**config.mk**
```make
export PLATFORM = ihp-sg13g2
export DESIGN_NAME = lifo_rr_arbiter_flat
export DESIGN_NICKNAME = d
export VERILOG_FILES = /design/src/rtl/lifo_rr_arbiter_if.sv /design/src/rtl/lifo_rr_arbiter.sv /design/src/flat_wrapper.sv
export SDC_FILE = /design/constraint.sdc
export NUM_CORES = 1
export LEC_CHECK = 0
export BUFFER_PORTS_ARGS = -buffer_cell sg13g2_buf_2
export CORE_AREA = 18 18 81 84
export DETAILED_ROUTE_END_ITERATION = 8
export DIE_AREA = 0 0 99 102
export SKIP_CTS_REPAIR_TIMING = 1
export SLEW_MARGIN = 10
export SYNTH_ARGS = -nofsm -noshare
export SYNTH_HDL_FRONTEND = slang
export SYNTH_SLANG_ARGS = --single-unit
```
**constraint.sdc**
```tcl
create_clock -name clk -period 0.9 [get_ports clk]
set_input_delay 0.135 -clock clk [delete_from_list [all_inputs] [get_ports clk]]
set_output_delay 0.135 -clock clk [all_outputs]
set_load 0.02 [all_outputs]
```
**src/rtl/lifo_rr_arbiter_if.sv**
```systemverilog
// lifo_rr_arbiter_if: client and stack-side signal bundle for lifo_rr_arbiter.
// master = requester clients plus the stack instance; slave = the arbiter.
interface lifo_rr_arbiter_if #(
  parameter int DATA_WIDTH = 8,
  parameter int NREQ       = 2
);
  localparam int ID_W = $clog2(NREQ);

  // requester side
  logic [NREQ-1:0]            req_valid;
  logic [NREQ-1:0]            req_op;
  logic [NREQ*DATA_WIDTH-1:0] req_wdata;
  logic [NREQ-1:0]            req_ready;

  // stack side
  logic                       lifo_push;
  logic                       lifo_pop;
  logic [DATA_WIDTH-1:0]      lifo_din;
  logic [DATA_WIDTH-1:0]      lifo_dout;
  logic                       lifo_full;
  logic                       lifo_empty;

  // tagged response
  logic                       rsp_valid;
  logic [ID_W-1:0]            rsp_id;
  logic                       rsp_op;
  logic [DATA_WIDTH-1:0]      rsp_data;
  logic                       rsp_err;

  modport master (
    output req_valid, req_op, req_wdata, lifo_dout, lifo_full, lifo_empty,
    input  req_ready, lifo_push, lifo_pop, lifo_din,
    input  rsp_valid, rsp_id, rsp_op, rsp_data, rsp_err
  );

  modport slave (
    input  req_valid, req_op, req_wdata, lifo_dout, lifo_full, lifo_empty,
    output req_ready, lifo_push, lifo_pop, lifo_din,
    output rsp_valid, rsp_id, rsp_op, rsp_data, rsp_err
  );
endinterface

```
**src/rtl/lifo_rr_arbiter.sv**
```systemverilog
// lifo_rr_arbiter: round-robin arbiter sharing one synchronous LIFO between
// NREQ requesters. At most one push/pop granted per cycle; a tagged response
// follows one cycle after every grant.
// Optional feature macro: LIFO_ARB_ERR_EN -- push-on-full / pop-on-empty are
// granted and answered with rsp_err = 1 instead of being stalled.
module lifo_rr_arbiter #(
  parameter int DATA_WIDTH = 8,
  parameter int NREQ       = 2
) (
  input  logic              clk,
  input  logic              clr,
  lifo_rr_arbiter_if.slave  bus
);
  localparam int ID_W = $clog2(NREQ);

  logic [DATA_WIDTH-1:0] wdata_arr [NREQ];
  logic [NREQ-1:0]       eligible;
  logic [NREQ-1:0]       ready_vec;

  logic                  grant;
  logic [ID_W-1:0]       grant_id;
  logic                  grant_op;
  logic                  grant_err;
  logic                  do_push;
  logic                  do_pop;

  logic [ID_W-1:0]       rr_ptr_reg;
  logic [ID_W-1:0]       rr_ptr_next;
  logic                  rsp_valid_reg;
  logic [ID_W-1:0]       rsp_id_reg;
  logic                  rsp_op_reg;
  logic                  rsp_err_reg;

  // Per-requester data slicing, eligibility and one-hot ready decode.
  genvar gi;
  generate
    for (gi = 0; gi < NREQ; gi++) begin : g_req
      assign wdata_arr[gi] = bus.req_wdata[gi*DATA_WIDTH +: DATA_WIDTH];
`ifdef LIFO_ARB_ERR_EN
      // Every pending request competes; stack condition only decides the error flag.
      assign eligible[gi] = bus.req_valid[gi];
`else
      // A push needs room, a pop needs data; otherwise the request waits.
      assign eligible[gi] = bus.req_valid[gi] &
                            (bus.req_op[gi] ? ~bus.lifo_full : ~bus.lifo_empty);
`endif
      assign ready_vec[gi] = grant & (grant_id == ID_W'(gi));
    end
  endgenerate

  // Scan from rr_ptr upward (wrapping) and pick the first eligible requester.
  always_comb begin
    logic [ID_W-1:0] cand;
    grant    = 1'b0;
    grant_id = '0;
    cand     = '0;
    for (int k = 0; k < NREQ; k++) begin
      cand = ID_W'((int'(rr_ptr_reg) + k) % NREQ);
      if (!grant && eligible[cand]) begin
        grant    = 1'b1;
        grant_id = cand;
      end
    end
    if (clr) begin
      grant    = 1'b0;
      grant_id = '0;
    end
  end

  assign grant_op = grant & bus.req_op[grant_id];

`ifdef LIFO_ARB_ERR_EN
  // A granted request the stack cannot serve becomes an error response.
  assign grant_err = grant & (grant_op ? bus.lifo_full : bus.lifo_empty);
`else
  assign grant_err = 1'b0;
`endif

  assign do_push = grant &  grant_op & ~grant_err;
  assign do_pop  = grant & ~grant_op & ~grant_err;

  assign bus.req_ready = ready_vec;
  assign bus.lifo_push = do_push;
  assign bus.lifo_pop  = do_pop;
  assign bus.lifo_din  = do_push ? wdata_arr[grant_id] : '0;

  // Priority moves to the requester just after the winner; holds when idle.
  always_comb begin
    rr_ptr_next = rr_ptr_reg;
    if (grant) begin
      if (grant_id == ID_W'(NREQ - 1)) begin
        rr_ptr_next = '0;
      end else begin
        rr_ptr_next = grant_id + 1'b1;
      end
    end
  end

  // Priority pointer and response registers; clr clears them with the stack.
  always_ff @(posedge clk) begin
    if (clr) begin
      rr_ptr_reg    <= '0;
      rsp_valid_reg <= 1'b0;
      rsp_id_reg    <= '0;
      rsp_op_reg    <= 1'b0;
      rsp_err_reg   <= 1'b0;
    end else begin
      rr_ptr_reg    <= rr_ptr_next;
      rsp_valid_reg <= grant;
      rsp_id_reg    <= grant_id;
      rsp_op_reg    <= grant_op;
      rsp_err_reg   <= grant_err;
    end
  end

  assign bus.rsp_valid = rsp_valid_reg;
  assign bus.rsp_id    = rsp_id_reg;
  assign bus.rsp_op    = rsp_op_reg;
  assign bus.rsp_err   = rsp_err_reg;
  // Pop data comes straight from the stack's freshly registered output.
  assign bus.rsp_data  = (rsp_valid_reg & ~rsp_op_reg & ~rsp_err_reg) ? bus.lifo_dout : '0;
endmodule

```
**src/flat_wrapper.sv**
```systemverilog
// flat-port wrapper written by rule: the top's interface ports become plain ports
module lifo_rr_arbiter_flat 
#(
  parameter int DATA_WIDTH = 8,
  parameter int NREQ       = 2
)
  (clk, clr, bus_req_valid, bus_req_op, bus_req_wdata, bus_lifo_dout, bus_lifo_full, bus_lifo_empty, bus_req_ready, bus_lifo_push, bus_lifo_pop, bus_lifo_din, bus_rsp_valid, bus_rsp_id, bus_rsp_op, bus_rsp_data, bus_rsp_err);
  lifo_rr_arbiter_if #(.DATA_WIDTH(DATA_WIDTH), .NREQ(NREQ)) bus_i ();
  input  logic clk;
  input  logic clr;
  input wire logic [$bits(bus_i.req_valid)-1:0] bus_req_valid;
  input wire logic [$bits(bus_i.req_op)-1:0] bus_req_op;
  input wire logic [$bits(bus_i.req_wdata)-1:0] bus_req_wdata;
  input wire logic [$bits(bus_i.lifo_dout)-1:0] bus_lifo_dout;
  input wire logic [$bits(bus_i.lifo_full)-1:0] bus_lifo_full;
  input wire logic [$bits(bus_i.lifo_empty)-1:0] bus_lifo_empty;
  output wire logic [$bits(bus_i.req_ready)-1:0] bus_req_ready;
  output wire logic [$bits(bus_i.lifo_push)-1:0] bus_lifo_push;
  output wire logic [$bits(bus_i.lifo_pop)-1:0] bus_lifo_pop;
  output wire logic [$bits(bus_i.lifo_din)-1:0] bus_lifo_din;
  output wire logic [$bits(bus_i.rsp_valid)-1:0] bus_rsp_valid;
  output wire logic [$bits(bus_i.rsp_id)-1:0] bus_rsp_id;
  output wire logic [$bits(bus_i.rsp_op)-1:0] bus_rsp_op;
  output wire logic [$bits(bus_i.rsp_data)-1:0] bus_rsp_data;
  output wire logic [$bits(bus_i.rsp_err)-1:0] bus_rsp_err;
  assign bus_i.req_valid = bus_req_valid;
  assign bus_i.req_op = bus_req_op;
  assign bus_i.req_wdata = bus_req_wdata;
  assign bus_i.lifo_dout = bus_lifo_dout;
  assign bus_i.lifo_full = bus_lifo_full;
  assign bus_i.lifo_empty = bus_lifo_empty;
  assign bus_req_ready = bus_i.req_ready;
  assign bus_lifo_push = bus_i.lifo_push;
  assign bus_lifo_pop = bus_i.lifo_pop;
  assign bus_lifo_din = bus_i.lifo_din;
  assign bus_rsp_valid = bus_i.rsp_valid;
  assign bus_rsp_id = bus_i.rsp_id;
  assign bus_rsp_op = bus_i.rsp_op;
  assign bus_rsp_data = bus_i.rsp_data;
  assign bus_rsp_err = bus_i.rsp_err;
  lifo_rr_arbiter #(.DATA_WIDTH(DATA_WIDTH), .NREQ(NREQ)) u_core (.clk(clk), .clr(clr), .bus(bus_i));
endmodule
```
==> impl_metrics.ini, run 1 <==
[run]
drv_cap = 0

[floorplanning]
rows = 17
start_util = 0.2294
core_area_um2 = 4010
ios = 56
taps = 0
dieArea_um2 = 10100
die_w_um = 99
die_h_um = 102

[power_and_ir_drop]
powerDensity_nw_per_um2 = 372.3
total_power_uw = 635.0
p_leak_nw = 152.6
vdd_drop_max_uv = 1627

[detailed_routing]
dr.pass1.iters = 4
drcViolationCount = 0
wl_metal2_um = 2064
dr_wl_metal3_um = 1330
ant_nets = 0
metal4_length_um = 51
totalWireLength_um = 3453
vias = 763
drtIter0Drc = 42
vias_per_cell = 4.955
wl_per_cell_um = 22.42

[sta]
min_period_ns = 1.141
drv_fanout = 0
slew_violations = 0
whs_ns = 0.2192
max_slew_margin = 0.9331
setup_viol_count_final = 12
period_share = 1.268
tightest_slew_ns = 0.1678
finClkSkew_ns = 0.0004095
clock.fmax_mhz = 876.3
rsz0062_at_grt = true
hold_viol_final = 0
fin_ws_ns = -0.2412

[grt]
grt_overflow_total = 0
grt_first_pass_wirelength_um = 4881
grt_max_degree = 9
grt_pass1_vias = 760
track_usage = 0.04412
antenna_found_initial = 0

[logic_synthesis]
synth_comb_area_leader = simple AND/OR/NAND/NOR gates
syn_inst = 73
ys_warn_count = 1
ys_types = 22
synth_ff_type = dfrbpq_1
synthSimpleGateAreaFrac = 0.3826
synth_mux_area_frac = 0.04142
ys_seq_elements = 4
synth-xor-area-share = 0
synth_compound_area_frac = 0.2604
syn-cell-area_um2 = 919.9
seq_area_frac_synth = 0.2130
avgSynthCellArea_um2 = 12.60

[cts]
root_buffer = buf_2
h-tree-depth = 1
cts.path.max_buffers = 2
clock_sinks = 4
cts_buffers = 3
tritoncts = built
clk_pin_slew_ns = 0.03
clk_latency_ns = 0.14

[layout]
layout.nets = 188
multi_input_area_um2 = 645.9
layout-drive-gt1-share = 0.4870
final_util = 0.4253
postLayoutCellArea_um2 = 1706
nFillCells = 269
area_growth_pct = 85.40
diodes = 0
seq_area_um2 = 197.8

[placed_design]
numPortBuffers = 54
pre_cts_slack_ns = -0.1706
place.gp.congestion = 0.5023
placed_area_um2 = 1593
dp_hpwl_um = 2946

[worst_hold_path]
hp-class = in -> reg

[setup_path]
setup.worst_path.class = reg -> out
worst_setup_path_end_kind = output port
arrival_ns = 1.01
cp_max_fo = 7
cp-start-kind = flip-flop
required_ns = 0.76

[outcome]
status = finished with violations
violations = setup timing
## metal layers
metal | part of all wire | track usage | vias to the layer above
Metal3 | 0.39 | 0.06020 | 16
Metal5 | 0.0020 | 0 | -
Metal4 | 0.015 | 0 | 2
Metal2 | 0.60 | 0.1227 | 323
Metal1 | - | - | 422
## metrics by stage
step | cells | setup TNS, ns
2_1_floorplan | 76 | -0.4629
3_3_place_gp | 149 | -1.580
3_5_place_dp | 149 | -1.636
4_1_cts | 152 | -2.507
5_1_grt | 154 | -2.993
6_report | 154 | -2.192
## placed cells by master, fill, tap and decap left out
master / count
a21oi_1: 2
a221oi_1: 9
and2_1: 8
buf_1: 21
buf_16: 1
buf_2: 57
buf_4: 2
buf_8: 3
dfrbpq_1: 3
dfrbpq_2: 1
inv_1: 2
mux2_1: 1
mux2_2: 1
nand2_1: 1
nand2b_1: 1
nand2b_2: 4
nand3_1: 9
nand3b_1: 2
nor2_1: 4
nor2b_1: 1
nor2b_2: 6
o21ai_1: 10
tiehi: 4
tielo: 1
## critical path, cell delays in order (launching register included)
cell and delay, ns:
dfrbpq_2 0.19, nor2b_2 0.06, nor2b_2 0.15, buf_8 0.11
o21ai_1 0.06, a221oi_1 0.15, buf_2 0.14
## report_power, final
part | internal (mW) | switching [mW]
logic | 0.144 | 0.122
clock network | 0.0650 | 0.0462
registers | 0.254 | 0.00318
## cell type report
cell class / instances / share of cell area
Inverter: 2 / 0.006383
Sequential cell: 4 / 0.1160
Tie cell: 5 / 0.02128
Multi-Input combinational cell: 59 / 0.3787
Clock buffer: 3 / 0.01596
Timing Repair Buffer: 81 / 0.4617
## cell usage after synthesis (2+ instances only)
library cell / number / area (um2)
nand3_1: 9 / 81.65
a21oi_1: 2 / 18.14
inv_1: 2 / 10.89
nor2_1: 4 / 29.03
nand2b_2: 3 / 43.55
o21ai_1: 10 / 90.72
a221oi_1: 9 / 130.6
nand2b_1: 2 / 18.14
dfrbpq_1: 4 / 196.0
and2_1: 8 / 72.58
nor2b_2: 3 / 38.10
nand3b_1: 2 / 25.40
buf_1: 3 / 21.77
nor2b_1: 4 / 36.29
## final timing paths
path | startpoint | end | slack [ns] | cells after the start
max | u_core.rr_ptr_reg | bus_lifo_din[1] | -0.24 | 6
min | clr | u_core.bus.rsp_valid | 0.22 | 3
max reg2reg | u_core.rr_ptr_reg | u_core.bus.rsp_op | 0.13 | 5
min reg2reg | u_core.rr_ptr_reg | u_core.rr_ptr_reg | 0.40 | 3
## logic make-up after synthesis
kind of cell    count (synthesis)
compound gates                 21
buf+inv                         8
flops                           4
mux                             2
other cells                     2
simple gates                   36
No activity file was read; power rests on OpenSTA's default activity.
==> run 2, diff against run 1 <==
--- a/config.mk
+++ b/config.mk
@@ -6,9 +6,12 @@
 export NUM_CORES = 1
 export LEC_CHECK = 0
 export BUFFER_PORTS_ARGS = -buffer_cell sg13g2_buf_2
+export CELL_PAD_IN_SITES_DETAIL_PLACEMENT = 1
+export CELL_PAD_IN_SITES_GLOBAL_PLACEMENT = 1
 export CORE_AREA = 18 18 81 84
 export DETAILED_ROUTE_END_ITERATION = 8
 export DIE_AREA = 0 0 99 102
+export PLACE_DENSITY_LB_ADDON = 0.1
 export SKIP_CTS_REPAIR_TIMING = 1
 export SLEW_MARGIN = 10
 export SYNTH_ARGS = -nofsm -noshare
==> run 2 against run 1 <==
- the run still ends with setup timing unresolved
- global-route usage increased by 0.38 points
- wire length increased by 2.5%
- critical endpoint is now bus_lifo_din[6]
- sequential cell count unchanged
- sequential power about the same
- fmax increased by 1.3%
- die area unchanged
- clock skew increased by 0.0013 ns
- final area increased by 3.6%
- worst setup slack improved by 0.015 ns
- critical path type unchanged
==> impl_metrics.ini, run 2 (synthesis gave the netlist of run 1 again) <==
[floorplanning]
core_area_um2 = 4010
dieArea_um2 = 10100
die_h_um = 102
taps = 0
start_util = 0.2294
die_w_um = 99
rows = 17
ios = 56

[detailed_routing]
vias_per_cell = 4.857
ant_nets = 0
drtIter0Drc = 16
dr.pass1.iters = 4
drcViolationCount = 0
metal4_length_um = 21
wl_metal2_um = 2045
vias = 748
wl_per_cell_um = 22.99
dr_wl_metal3_um = 1474
totalWireLength_um = 3541

[grt]
grt_pass1_vias = 802
grt_overflow_total = 0
grt_max_degree = 9
track_usage = 0.04787
antenna_found_initial = 0
grt_first_pass_wirelength_um = 5392

[sta]
whs_ns = 0.2149
rsz0062_at_grt = true
slew_violations = 0
tightest_slew_ns = 0.1739
clock.fmax_mhz = 887.9
min_period_ns = 1.126
finClkSkew_ns = 0.001661
finalSetupTns_ns = -2.174
setup_viol_count_final = 12
period_share = 1.251
hold_viol_final = 0
max_slew_margin = 0.9306
drv_fanout = 0
fin_ws_ns = -0.2263

[cts]
clock_sinks = 4
root_buffer = buf_2
cts_buffers = 3
clk_latency_ns = 0.14
cts.path.max_buffers = 2
tritoncts = built
h-tree-depth = 1
clk_pin_slew_ns = 0.03

[worst_hold_path]
hp-class = in -> reg

[setup_path]
worst_setup_path_end_kind = output port
setup.worst_path.class = reg -> out
arrival_ns = 0.99
cp-start-kind = flip-flop
required_ns = 0.76
cp_max_fo = 8

[layout]
final_util = 0.4407
seq_area_um2 = 197.8
layout.nets = 188
diodes = 0
final_cell_mix = 53 x buf_2, 21 x buf_1, 10 x o21ai_1
mostFrequentLayoutCell = buf_2
nFillCells = 324
layout-drive-gt1-share = 0.5000
postLayoutCellArea_um2 = 1767
final_cells = 154
multi_input_area_um2 = 649.6
area_growth_pct = 92.11

[power_and_ir_drop]
powerDensity_nw_per_um2 = 365.6
vdd_drop_max_uv = 1612
p_leak_nw = 135.5
total_power_uw = 646.1

[placed_design]
dp_cells = 148
pre_cts_slack_ns = -0.1891
placed_area_um2 = 1579
dp_hpwl_um = 3043
numPortBuffers = 54
place.gp.congestion = 0.5457

[run]
drv_cap = 0

[outcome]
status = finished with violations
violations = setup timing
## run 2: power by group
part	internal, mW	total [mW]	switching [mW]
clock	0.0649	0.108	0.0434
combinational	0.157	0.280	0.123
sequential	0.254	0.258	0.00349
total	0.476	0.646	0.170
## run 2: worst paths after layout
check | start | endpoint | slack (ns) | cells past startpoint
hold reg to reg | u_core.rr_ptr_reg | u_core.rr_ptr_reg | 0.40 | 3
setup reg to reg | u_core.rr_ptr_reg | u_core.bus.rsp_op | 0.02 | 7
setup / recovery | u_core.rr_ptr_reg | bus_lifo_din[6] | -0.23 | 8
hold / removal | clr | u_core.bus.rsp_valid | 0.21 | 3
## run 2: critical path: stages, from the launching register on
cell      delay [ns]
dfrbpq_2        0.19
nor2b_2         0.03
buf_1           0.06
buf_1           0.07
nand2b_2        0.04
buf_8           0.08
nand3_1         0.07
a221oi_1        0.16
buf_2           0.14
## run 2: final cells by class
type | instances | share of cell area
timing repair buffer | 81 | 0.4784
sequential | 4 | 0.1119
clock buffer | 3 | 0.01540
tie | 5 | 0.02053
multi-input combinational | 59 | 0.3676
inverter | 2 | 0.006160
## run 2: per-layer routing
| layer | vias to the layer above | track usage | part of all wire |
|---|---|---|---|
| Metal1 | 423 | - | - |
| Metal2 | 319 | 0.1274 | 0.58 |
| Metal3 | 6 | 0.06986 | 0.42 |
| Metal4 | 0 | 0 | 0.0059 |
| Metal5 | - | 0 | 0 |
==> run 3, diff against run 2 <==
--- a/config.mk
+++ b/config.mk
@@ -5,6 +5,8 @@
 export SDC_FILE = /design/constraint.sdc
 export NUM_CORES = 1
 export LEC_CHECK = 0
+export ABC_AREA = 1
+export ABC_CLOCK_PERIOD_IN_PS = 900
 export BUFFER_PORTS_ARGS = -buffer_cell sg13g2_buf_2
 export CELL_PAD_IN_SITES_DETAIL_PLACEMENT = 1
 export CELL_PAD_IN_SITES_GLOBAL_PLACEMENT = 1
==> run 3 against run 2 <==
- the run still ends with setup timing unresolved
- largest cell class unchanged
- global-route usage shrank 0.66 points
- sequential power is essentially flat
- sequential cell count is the same
- synthesized cell count grew 8.2%
- first-iteration DRC count grew 38%
- register-to-register slack lost 0.26 ns
- critical endpoint is now bus_lifo_din[1]
- fmax shrank 4.2%
==> impl_metrics.ini, run 3 <==
[outcome]
status = finished with violations
violations = setup timing

[detailed_routing]
dr.pass1.iters = 4
wl_per_cell_um = 20.16
vias_per_cell = 4.151
totalWireLength_um = 3467
ant_nets = 0
drtIter0Drc = 22
vias = 714
drcViolationCount = 0

[grt]
grt_overflow_total = 0
antenna_found_initial = 0
grt_pass1_vias = 696
grt_first_pass_wirelength_um = 4521
track_usage = 0.04130
grt_max_degree = 9

[power_and_ir_drop]
p_int_uw = 492.6
swShare = 0.2771
pwr-share-clk = 0.157
vdd_drop_max_uv = 1261
powerDensity_nw_per_um2 = 368.6
p_leak_nw = 129.5
comb_power_share = 0.466
seq_power_share = 0.377
power.switching_uw = 188.8

[logic_synthesis]
ys_types = 18
ys_seq_elements = 4
yosys.area.top_type = nor2b_1
ys_warn_count = 1
yosysTopAreaCellShare = 0.2570
synth_ff_type = dfrbpq_1
seq_area_frac_synth = 0.2313
avgSynthCellArea_um2 = 10.73
syn_inst = 79
synth_commonest_cells = 24 x nor2b_1, 10 x nor2_1, 9 x nor2_2
syn-cell-area_um2 = 847.3
yosysMostFrequentCell = nor2b_1
synth_area_leaders = nor2b_1 26%, dfrbpq_1 23%, nor2_2 12%

[sta]
slew_violations = 0
finClkSkew_ns = 0.002749
fin_ws_ns = -0.2757
max_slew_margin = 0.9258
min_period_ns = 1.176
tightest_slew_ns = 0.1861
drv_fanout = 0
setup_viol_count_final = 13
hold_viol_final = 0
rsz0062_at_grt = true
clock.fmax_mhz = 850.6
period_share = 1.306

[cts]
root_buffer = buf_2
clk_latency_ns = 0.13
clk_pin_slew_ns = 0.03
cts_buffers = 3
tritoncts = built
h-tree-depth = 1
cts.path.max_buffers = 2
clock_sinks = 4

[layout]
final_cells = 172
mostFrequentLayoutCell = buf_2
multi_input_area_um2 = 635.0
layout.nets = 206
final_cell_mix = 53 x buf_2, 30 x buf_1, 16 x nor2_2, 16 x nor2b_1, 9 x buf_8
seq_area_um2 = 196.0
layout-drive-gt1-share = 0.5756
area_growth_pct = 118.2
diodes = 0
final_util = 0.4611
nFillCells = 322

[setup_path]
crit_chain = inv_1, nand3_1, nand4_1, nand2_2, buf_8, nor2_1, buf_2
arrival_ns = 1.04
reg2reg_setup_slack_ns = -0.24
required_ns = 0.76
setup.worst_path.class = reg -> out
worst_setup_path_end_kind = output port
crit_path_top_delay_cell = dfrbpq_1
crit_path_max_incr_delay_ns = 0.18
cp_max_fo = 5
cp-start-kind = flip-flop

[floorplanning]
die_w_um = 99
ios = 56
dieArea_um2 = 10100
core_area_um2 = 4010
rows = 17
taps = 0
start_util = 0.2113
die_h_um = 102

[worst_hold_path]
hp-class = in -> reg

[placed_design]
dp_hpwl_um = 2722
dp_cells = 149
place.gp.congestion = 0.5276
numPortBuffers = 54

[run]
drv_cap = 0
run 3: cell types whose count changed in the layout (fill, tap and decap cells not counted), sizes merged, moves of 2 or more:
cell	before	now
nor2	4	19
a221oi	9	0
o21ai	10	0
nand3b	2	0
nor2b	7	24
a21oi	2	4
nand2	1	9
buf	84	93
mux2	2	0
nand2b	5	1
inv	2	9
nand3	9	3
and2	8	0
run 3: power groups by stage:
| stage | Clock [mW] | Sequential, mW | Combinational [mW] |
|---|---|---|---|
| after global placement | 0 | 0.259 | 0.238 |
| after CTS | 0.110 | 0.257 | 0.243 |
| after floorplan | 0 | 0.263 | 0.117 |
| after detailed placement | 0 | 0.259 | 0.242 |
| after global routing | 0.124 | 0.258 | 0.345 |
| final | 0.107 | 0.257 | 0.317 |
run 3: path summary, 6_finish.rpt:
path,from,end,cells past startpoint
max,u_core.rr_ptr_reg,bus_lifo_din[1],7
min,clr,u_core.rr_ptr_reg,3
max reg2reg,u_core.rr_ptr_reg,u_core.rr_ptr_reg,11
min reg2reg,u_core.rr_ptr_reg,u_core.rr_ptr_reg,4
run 3: worst max-delay path: cells and delay by family, from the launching register on:
kind / cells / cell delay [ns]
buf+inv: 3 / 0.25
flops: 1 / 0.18
simple gates: 4 / 0.48
run 3: area by class of cell:
class,instances,share of cell area
tie,5,0.01963
clock buffer,3,0.01472
sequential,4,0.1060
multi-input combinational,61,0.3435
timing repair buffer,90,0.4858
inverter,9,0.03042
run 3: cell families (layout without fill, tap and decap cells):
group / after synthesis / in the layout / share of synthesized area
and+or+nand+nor: 57 / 57 / 0.6081
buffers and inverters: 12 / 102 / 0.09422
AOI/OAI and AO/OA: 4 / 4 / 0.04925
DFF: 4 / 4 / 0.2313
other: 2 / 5 / 0.01713
run 3: routing by layer:
layer   up-vias  global-route usage  wire length, um
Metal4        0                   0               57
Metal2      288              0.1020             1883
Metal3        8             0.06652             1525
Metal5        -                   0                0
Metal1      418                   -                -
run 3: per-stage QoR:
stage               hold WS [ns]  TNS, ns  area (um2)  setup WS, ns  total power, mW
floorplan                 0.1877  -0.2554       869.1      -0.03192           0.3806
CTS                       0.2305   -2.631        1511       -0.2701           0.6103
finish                    0.2394   -3.106        1849       -0.2757           0.6815
global route              0.2482   -4.510        1849       -0.3847           0.7266
global placement          0.3443   -2.125        1484       -0.2107           0.4964
detailed placement        0.3599   -2.607        1484       -0.2601           0.5013
